<file path="src/rtl/sccb_config_sequencer.sv">
// Streams {reg_addr, value} entries from the configuration table to an OV-series sensor as
// 3-phase SCCB writes, holding off after power-up and after a sensor soft-reset write.
module sccb_config_sequencer #(
  parameter int unsigned QUARTER_CYC  = 63,
  parameter int unsigned POWERUP_CYC  = 25_000_000,
  parameter int unsigned SOFT_RST_CYC = 25_000,
  parameter logic [7:0]  DEV_ADDR     = 8'h60
) (
  input  logic        clk,
  input  logic        rst,
  input  logic        restart,
  output logic [7:0]  data_index,
  input  logic [15:0] data_out,
  input  logic [7:0]  reg_size,
  output logic        sioc,
  output logic        siod_out,
  output logic        siod_oe,
  output logic        busy,
  output logic        config_done
);

  localparam int unsigned WaitMax = (POWERUP_CYC > SOFT_RST_CYC) ? POWERUP_CYC : SOFT_RST_CYC;
  localparam int unsigned WaitW   = (WaitMax > 1) ? $clog2(WaitMax) : 1;
  localparam int unsigned QuartW  = (QUARTER_CYC > 1) ? $clog2(QUARTER_CYC) : 1;

  localparam logic [WaitW-1:0]  PwrLast   = WaitW'(POWERUP_CYC - 1);
  localparam logic [WaitW-1:0]  DlyLast   = WaitW'(SOFT_RST_CYC - 1);
  localparam logic [QuartW-1:0] QuartLast = QuartW'(QUARTER_CYC - 1);

  typedef enum logic [2:0] {
    StPwrWait, StFetch, StStart, StBits, StStop, StGap, StDelay, StDone
  } state_e;

  state_e            state_q;
  logic [WaitW-1:0]  wait_q;
  logic [QuartW-1:0] qcnt_q;
  logic [1:0]        quarter_q;
  logic [4:0]        bit_q;
  logic [26:0]       shift_q;
  logic              soft_rst_q;
  logic              last_q;

  logic q_end;
  logic on_bus;
  logic ack_bit;
  logic last_entry;

  assign q_end      = (qcnt_q == QuartLast);
  assign on_bus     = state_q inside {StStart, StBits, StStop, StGap};
  assign ack_bit    = (bit_q == 5'd8) || (bit_q == 5'd17) || (bit_q == 5'd26);
  // A table shrunk below the current index also ends the sequence instead of wrapping.
  assign last_entry = (data_index >= reg_size - 8'd1);

  always_ff @(posedge clk) begin
    if (rst) begin
      state_q     <= StPwrWait;
      wait_q      <= '0;
      qcnt_q      <= '0;
      quarter_q   <= '0;
      bit_q       <= '0;
      shift_q     <= '0;
      soft_rst_q  <= 1'b0;
      last_q      <= 1'b0;
      sioc        <= 1'b1;
      siod_out    <= 1'b1;
      siod_oe     <= 1'b1;
      data_index  <= '0;
      busy        <= 1'b1;
      config_done <= 1'b0;
    end else begin
      if (on_bus) begin
        qcnt_q <= q_end ? '0 : qcnt_q + QuartW'(1);
        if (q_end) quarter_q <= quarter_q + 2'd1;
      end

      unique case (state_q)
        StPwrWait: begin
          if (wait_q == PwrLast) begin
            wait_q  <= '0;
            state_q <= StFetch;
          end else begin
            wait_q <= wait_q + WaitW'(1);
          end
        end
        StFetch: begin
          // An empty table is caught here, one cycle after the power-up wait expires.
          if (reg_size == 8'd0) begin
            state_q     <= StDone;
            busy        <= 1'b0;
            config_done <= 1'b1;
          end else begin
            shift_q    <= {DEV_ADDR, 1'b0, data_out[15:8], 1'b0, data_out[7:0], 1'b0};
            soft_rst_q <= (data_out[15:8] == 8'h12) && data_out[7];
            last_q     <= last_entry;
            state_q    <= StStart;
          end
        end
        StStart: begin
          if (q_end && quarter_q == 2'd1) siod_out <= 1'b0;
          if (q_end && quarter_q == 2'd3) begin
            sioc    <= 1'b0;
            bit_q   <= '0;
            state_q <= StBits;
          end
        end
        StBits: begin
          // SIO_D moves one clk after SIO_C falls (QUARTER_CYC >= 2) so the pins never switch
          // together.
          if (quarter_q == 2'd0 && qcnt_q == '0) begin
            siod_out <= shift_q[26];
            siod_oe  <= !ack_bit;
            shift_q  <= {shift_q[25:0], 1'b0};
          end
          if (q_end && quarter_q == 2'd1) sioc <= 1'b1;
          if (q_end && quarter_q == 2'd3) begin
            sioc <= 1'b0;
            if (bit_q == 5'd26) state_q <= StStop;
            else                bit_q   <= bit_q + 5'd1;
          end
        end
        StStop: begin
          if (quarter_q == 2'd0 && qcnt_q == '0) begin
            siod_out <= 1'b0;
            siod_oe  <= 1'b1;
          end
          if (q_end && quarter_q == 2'd0) sioc     <= 1'b1;
          if (q_end && quarter_q == 2'd1) siod_out <= 1'b1;
          if (q_end && quarter_q == 2'd3) state_q  <= StGap;
        end
        StGap: begin
          if (q_end && quarter_q == 2'd3) begin
            if (!last_q) data_index <= data_index + 8'd1;
            if (soft_rst_q) begin
              state_q <= StDelay;
            end else if (last_q) begin
              state_q     <= StDone;
              busy        <= 1'b0;
              config_done <= 1'b1;
            end else begin
              state_q <= StFetch;
            end
          end
        end
        StDelay: begin
          if (wait_q == DlyLast) begin
            wait_q <= '0;
            if (last_q) begin
              state_q     <= StDone;
              busy        <= 1'b0;
              config_done <= 1'b1;
            end else begin
              state_q <= StFetch;
            end
          end else begin
            wait_q <= wait_q + WaitW'(1);
          end
        end
        StDone: begin
          if (restart) begin
            state_q     <= StPwrWait;
            wait_q      <= '0;
            data_index  <= '0;
            busy        <= 1'b1;
            config_done <= 1'b0;
          end
        end
        default: state_q <= StPwrWait;
      endcase
    end
  end

endmodule

</file>
<file path="config.mk">
export PLATFORM = ihp-sg13g2
export DESIGN_NAME = sccb_config_sequencer
export DESIGN_NICKNAME = d
export VERILOG_FILES = /design/src/rtl/sccb_config_sequencer.sv
export SDC_FILE = /design/constraint.sdc
export NUM_CORES = 1
export LEC_CHECK = 0
export BUFFER_PORTS_ARGS = -buffer_cell sg13g2_buf_2
export CAP_MARGIN = 20
export CORE_MARGIN = 20
export CORE_UTILIZATION = 25
export CTS_BUF_LIST = sg13g2_buf_4 sg13g2_buf_8 sg13g2_buf_16
export DETAILED_ROUTE_END_ITERATION = 8
export SETUP_SLACK_MARGIN = 0.05
export SYNTH_ARGS = -nofsm -noshare
export SYNTH_HDL_FRONTEND = slang
export SYNTH_SLANG_ARGS = --single-unit
export TNS_END_PERCENT = 10
</file>
<file path="constraint.sdc">
create_clock -name clk -period 2 [get_ports clk]
set_input_delay 0.5 -clock clk [delete_from_list [all_inputs] [get_ports clk]]
set_output_delay 0.5 -clock clk [all_outputs]
set_load 0.01 [all_outputs]
</file>
==> flow_summary.ini, run 1 <==
[status]
outcome = complete, but fails checks
violations = fanout limit

[floorplan]
die_y_um = 230
core_area_um2 = 35200
num_rows = 49
dieArea_um2 = 53100
start_util = 0.257
io_pins = 40
die_w_um = 230
n_tap_cell = 0

[setup_path]
regToRegEndpoint = shift_q[11]
reg2reg_depth = 8
crit_slowest_cell = nand2_1
cp_max_fo = 8
cp-endpoint = shift_q[11]
cp-startpoint = state_q[1]
required_ns = 2.16
r2r_start = state_q[1]
ff2ff_setup_slack_ns = 0.43
crit_chain = buf_1 -> nand2b_1 -> nor2_1 -> nand2_1 -> nand2_2 -> buf_1 -> nor2_1 -> nor3_1
path_class = reg2reg
end_kind = flip-flop
worstPathArrival_ns = 1.73
cp-start-kind = flip-flop
max_stage_delay_ns = 0.24

[synth]
ys_seq_area_frac = 0.443
yosys-top-cells-area = dfrbpq_1, nor2_1, nand2_1
synth.avg_cell_area_um2 = 15.2
synthCells = 595
yosys_warnings = 1
yosysUniqueCellTypes = 37
synth_top_cell_by_area = dfrbpq_1
synth_top_area_frac = 0.443
post-synth-top-count-cell = nor2_1
ys_ff_latch = 82
synth_common_cells = nor2_1, dfrbpq_1, nand2_1
synth_ff_type = dfrbpq_1
syn_area_um2 = 9060

[timing]
final.setup.worst_slack_ns = 0.428
period_minus_slack_ns = 1.57
fin_skew_ns = 0.0106
slew_violations = 0
period_share = 0.786
drv_fanout = 1
rsz0062_at_grt = false
final-hold-violation-count = 0
relSlewSlack = 0.848
fin_tns_setup_ns = 0
worst_pin_slew_ns = 0.381
setup_viol = 0
fmax_ghz = 0.636
whs_ns = 0.293

[cells_and_area]
antenna-diode-count = 0
drive_gt1_frac = 0.0938
area_growth_pct = 16.2
utilization = 0.299
fillers = 2413
num-nets-final = 751
final_cells = 736
multi_input_area_um2 = 4360
seqCellArea_um2 = 4020

[pwr]
leakage_nw = 1570
netSwitchingFraction = 0.224
power_density_nw_per_um2 = 487
p_int_w = 0.00398
p_clk_frac = 0.348
combinationalPowerShare = 0.152
ir_drop_uv = 6540
p_seq_frac = 0.500
p_sw_w = 0.00115

[clock_tree]
post-cts-setup-buffer-count = 0
clock-root-buffer = buf_8
worstSkewPairLatency_ns = 0.30
htree_levels = 4
cts.hold.buffers_added = 0
cts_resized = 0
clkTransAtPathRegs_ns = 0.03
cts.sinks = 82
cts_tree = done
cts_buffer_depth = 2
numCtsBuffers = 17

[global_routing]
grt_max_degree = 17
overflow = 0
antenna_found_initial = 0
track_usage = 0.0428
grt_pass1_vias = 4356
grt_first_pass_wirelength_um = 27000

[min_path]
hp-class = reg2reg

[place]
place_hpwl_um = 12600
place_ws_ns = 0.190
dp.cells = 705
port_buffers = 39
gp_congestion = 0.512

[drt]
drc = 0
vias = 4243
ant_nets = 0
wirelength_um = 16500
drt-wirelength-per-cell_um = 22.4
drt_pass1_iterations = 4
drt-vias-per-instance = 5.76
drt_iter0_drc = 163

[job]
cap_violations = 0
worst min path at each step:
stage                startpoint           to  depth (start not counted)
floorplan           shift_q[19]  shift_q[19]                          2
global placement    config_done  config_done                          2
detailed placement  config_done  config_done                          2
CTS                 config_done  config_done                          2
global route        config_done  config_done                          2
finish              config_done  config_done                          2
worst max-delay path, delay by kind of cell (launching register included):
kind	cells	cell delay [ns]
simple gates	6	0.84
flops	1	0.23
buf+inv	2	0.36
layout make-up:
type | instances | area share
Multi-Input combinational cell | 445 | 0.414
Sequential cell | 82 | 0.381
Clock buffer | 17 | 0.0711
Timing Repair Buffer | 74 | 0.0579
Tie cell | 82 | 0.0565
Inverter | 22 | 0.0117
Clock inverter | 14 | 0.00723
placed cells by master, fill, tap and decap left out:
cell type / count
nor2_2: 1
a21oi_2: 3
and3_1: 4
buf_16: 16
or3_1: 1
a22oi_1: 6
and2_1: 26
a221oi_1: 20
inv_2: 2
a21o_1: 9
buf_2: 40
nand2b_1: 11
o21ai_1: 26
or2_2: 1
and4_1: 3
nand4_1: 22
nand3_1: 26
nand2_1: 46
mux2_1: 5
a21oi_1: 34
dfrbpq_1: 82
nand3b_1: 7
xor2_1: 22
nor2_1: 85
xnor2_1: 14
nor2b_2: 1
nor3_1: 35
nor4_1: 13
or4_2: 1
or4_1: 2
tiehi: 82
inv_1: 34
or2_1: 7
buf_8: 1
nor2b_1: 11
nand2_2: 3
buf_1: 34
registers in the layout, summed over array words and instances, names as in the netlist, 2 cells and up:
signal / flops
state_q: 3
bit_q: 5
shift_q: 26
qcnt_q: 6
quarter_q: 2
data_index: 8
wait_q: 25
power groups by stage:
stage          sequential (W)  clock [W]  combinational, W
2_1_floorplan         0.00255          0          0.000666
3_3_place_gp          0.00258          0          0.000754
3_5_place_dp          0.00258          0          0.000766
4_1_cts               0.00256    0.00182          0.000775
5_1_grt               0.00258    0.00189          0.000875
6_report              0.00257    0.00178          0.000780
through the flow:
| stage | area (µm²) | power, W |
|---|---|---|
| after global routing | 10500 | 0.00534 |
| after global placement | 9710 | 0.00333 |
| after CTS | 10500 | 0.00516 |
| final | 10500 | 0.00513 |
| after floorplan | 9650 | 0.00321 |
| after detailed placement | 9710 | 0.00335 |
routing by layer:
metal   wire length [µm]  part of all wire  vias to the layer above  track usage
Metal1                 -                 -                     2303            -
Metal2              8660              0.52                     1872        0.105
Metal3              7530              0.46                       68       0.0700
Metal4               323             0.020                        0            0
Metal5                 0                 0                        -            0
cell families after synthesis:
group	after synthesis	synth area share
and+or+nand+nor	306	0.297
other	1	0.000801
AOI/OAI and AO/OA	98	0.117
DFF	82	0.443
muxes	5	0.0100
xor gates and xnor gates	36	0.0577
buffers and inverters	67	0.0745
Note: power is estimated with default switching activity, not from simulation.
==> inputs of run 2 (changes only) <==
--- a/config.mk
+++ b/config.mk
@@ -5,6 +5,7 @@
 export SDC_FILE = /design/constraint.sdc
 export NUM_CORES = 1
 export LEC_CHECK = 0
+export ABC_AREA = 1
 export BUFFER_PORTS_ARGS = -buffer_cell sg13g2_buf_2
 export CAP_MARGIN = 20
 export CORE_MARGIN = 20
==> constraint.sdc (replaced) <==
create_clock -name clk -period 1.5 [get_ports clk]
set_input_delay 0.375 -clock clk [delete_from_list [all_inputs] [get_ports clk]]
set_output_delay 0.375 -clock clk [all_outputs]
set_load 0.01 [all_outputs]
==> flow_summary.ini, run 2 <==
[floorplan]
io_pins = 40
die_w_um = 224
num_rows = 47
n_tap_cell = 0
start_util = 0.260
dieArea_um2 = 50100
die_y_um = 224
core_area_um2 = 32600

[pwr]
combinationalPowerShare = 0.189
p_seq_frac = 0.489
p_int_w = 0.00567
leakage_nw = 1390
netSwitchingFraction = 0.225
p_sw_w = 0.00165
p_clk_frac = 0.322
ir_drop_uv = 27800
power_density_nw_per_um2 = 660

[synth]
synth_top_cell_by_area = dfrbpq_1
synth_top_area_frac = 0.475
ys_seq_area_frac = 0.475
syn_area_um2 = 8460
yosysUniqueCellTypes = 30
synthCells = 599
post-synth-top-count-cell = dfrbpq_1
yosys_warnings = 1
synth.avg_cell_area_um2 = 14.1
ys_ff_latch = 82
synth_common_cells = dfrbpq_1, inv_1, nor2_1
synth_ff_type = dfrbpq_1
yosys-top-cells-area = dfrbpq_1, a21oi_1, nor2_1

[cells_and_area]
largest_reg_flops = 26
fin_area_um2 = 11100
antenna-diode-count = 0
fillers = 2174
num-nets-final = 860
drive_gt1_frac = 0.180
final_cells = 845
top_regs = shift_q x26, wait_q x25, data_index x8
final_common_cell = inv_1
seqCellArea_um2 = 4030
multi_input_area_um2 = 3840
final_cell_mix = inv_1, buf_1, tiehi
area_growth_pct = 31.2
regMostFlops = shift_q

[status]
violations = fanout limit
outcome = complete, but fails checks

[timing]
period_minus_slack_ns = 1.47
final-hold-violation-count = 0
whs_ns = 0.289
slew_violations = 0
setup_viol = 0
period_share = 0.978
rsz0062_at_grt = true
relSlewSlack = 0.866
fin_tns_setup_ns = 0
worst_pin_slew_ns = 0.335
fmax_ghz = 0.682
fin_skew_ns = 0.00585
drv_fanout = 1

[setup_path]
cp_top_family = buffers and inverters
cp-startpoint = qcnt_q[2]
max_stage_delay_ns = 0.19
crit_buf_inv = 11
cp-start-kind = flip-flop
required_ns = 1.67
r2r_start = qcnt_q[2]
worstPathArrival_ns = 1.64
path_class = reg2reg
path_common_cell = buf_1
cp_max_fo = 2
crit_chain = nand2_2 -> nor2_2 -> nand3_1 -> buf_1 -> buf_1 -> buf_1 -> buf_1 -> buf_1 -> buf_1 -> buf_1 -> buf_1 -> buf_1 -> buf_1 -> buf_1 -> o21ai_1 -> a21oi_1
crit_slowest_cell = dfrbpq_2
end_kind = flip-flop

[clock_tree]
cts.sinks = 82
worstSkewPairLatency_ns = 0.30
cts_buffer_depth = 2
cts_tree = done
cts.hold.buffers_added = 0
htree_levels = 4
clkTransAtPathRegs_ns = 0.03
clock-root-buffer = buf_8
numCtsBuffers = 17

[global_routing]
grt_max_degree = 17
overflow = 0
track_usage = 0.0429
grt_first_pass_wirelength_um = 25800
antenna_found_initial = 0
grt_pass1_vias = 4491

[min_path]
hold_start = data_out[0]
hp-class = in2reg

[place]
gp_congestion = 0.507
port_buffers = 39
place_area_um2 = 9860
dp.cells = 782
place_hpwl_um = 12600

[drt]
drt-wirelength-per-cell_um = 19.1
drc = 0
ant_nets = 0
drt-vias-per-instance = 5.28
drt_pass1_iterations = 4
vias = 4459
wirelength_um = 16100
drt_iter0_drc = 169

[job]
cap_violations = 0
[run 2: worst reg2reg max path: cells and delay by family, from the launching register on]
| kind | cells | stage delay, ns |
|---|---|---|
| buffers and inverters | 11 | 0.75 |
| and+or+nand+nor | 3 | 0.22 |
| AOI/OAI and AO/OA | 2 | 0.20 |
| DFF | 1 | 0.19 |
[run 2: through the flow]
| step | util | total power [W] | setup WS, ns |
|---|---|---|---|
| floorplan | - | 0.00444 | 0.0432 |
| global placement | 0.303 | 0.00485 | -0.132 |
| detailed placement | 0.303 | 0.00488 | -0.160 |
| CTS | 0.331 | 0.00727 | 0.0534 |
| global route | 0.341 | 0.00765 | -0.0567 |
| finish | 0.341 | 0.00732 | 0.0337 |
[run 2: path summary, 6_finish.rpt]
path	end	cells after the start	slack, ns
worst max register to register	qcnt_q[5]	16	0.03
worst min-delay path	shift_q[1]	3	0.29
worst max-delay path	qcnt_q[5]	16	0.03
worst min register to register	wait_q[2]	2	0.30
[run 2: metal layers]
layer | routed length, µm | share of wire | vias to the layer above | track usage
Metal3 | 6860 | 0.43 | 73 | 0.0700
Metal5 | 0 | 0 | - | 0
Metal4 | 408 | 0.025 | 0 | 0.000608
Metal1 | - | - | 2452 | -
Metal2 | 8870 | 0.55 | 1934 | 0.105
[run 2: cell families (layout without fill, tap and decap cells)]
| logic type | count (synthesis) | after routing | synth area share |
|---|---|---|---|
| xor+xnor | 8 | 8 | 0.0137 |
| compound gates | 133 | 133 | 0.148 |
| buf+inv | 103 | 268 | 0.0813 |
| other cells | 1 | 82 | 0.000858 |
| flops | 82 | 82 | 0.475 |
| simple gates | 272 | 272 | 0.281 |
[run 2: what timing repair did]
item                       CTS  global route
setup buffers               12            20
setup endpoints to repair    3            70
resized for setup            1            46
pin swaps                    1            24
hold endpoints to repair     0             0
[run 2: final cells by class]
class / count / share of cell area
tie: 82 / 0.0536
clock buffer: 17 / 0.0676
clock inverter: 14 / 0.00687
inverter: 83 / 0.0427
multi-input combinational: 413 / 0.346
sequential: 82 / 0.363
timing repair buffer: 154 / 0.120
[run 2: power by group through the flow]
stage	Sequential [W]	Clock [W]	Combinational [W]
6_report	0.00358	0.00236	0.00138
5_1_grt	0.00361	0.00250	0.00155
4_1_cts	0.00357	0.00241	0.00129
3_5_place_dp	0.00360	0	0.00128
3_3_place_gp	0.00360	0	0.00125
2_1_floorplan	0.00355	0	0.000890
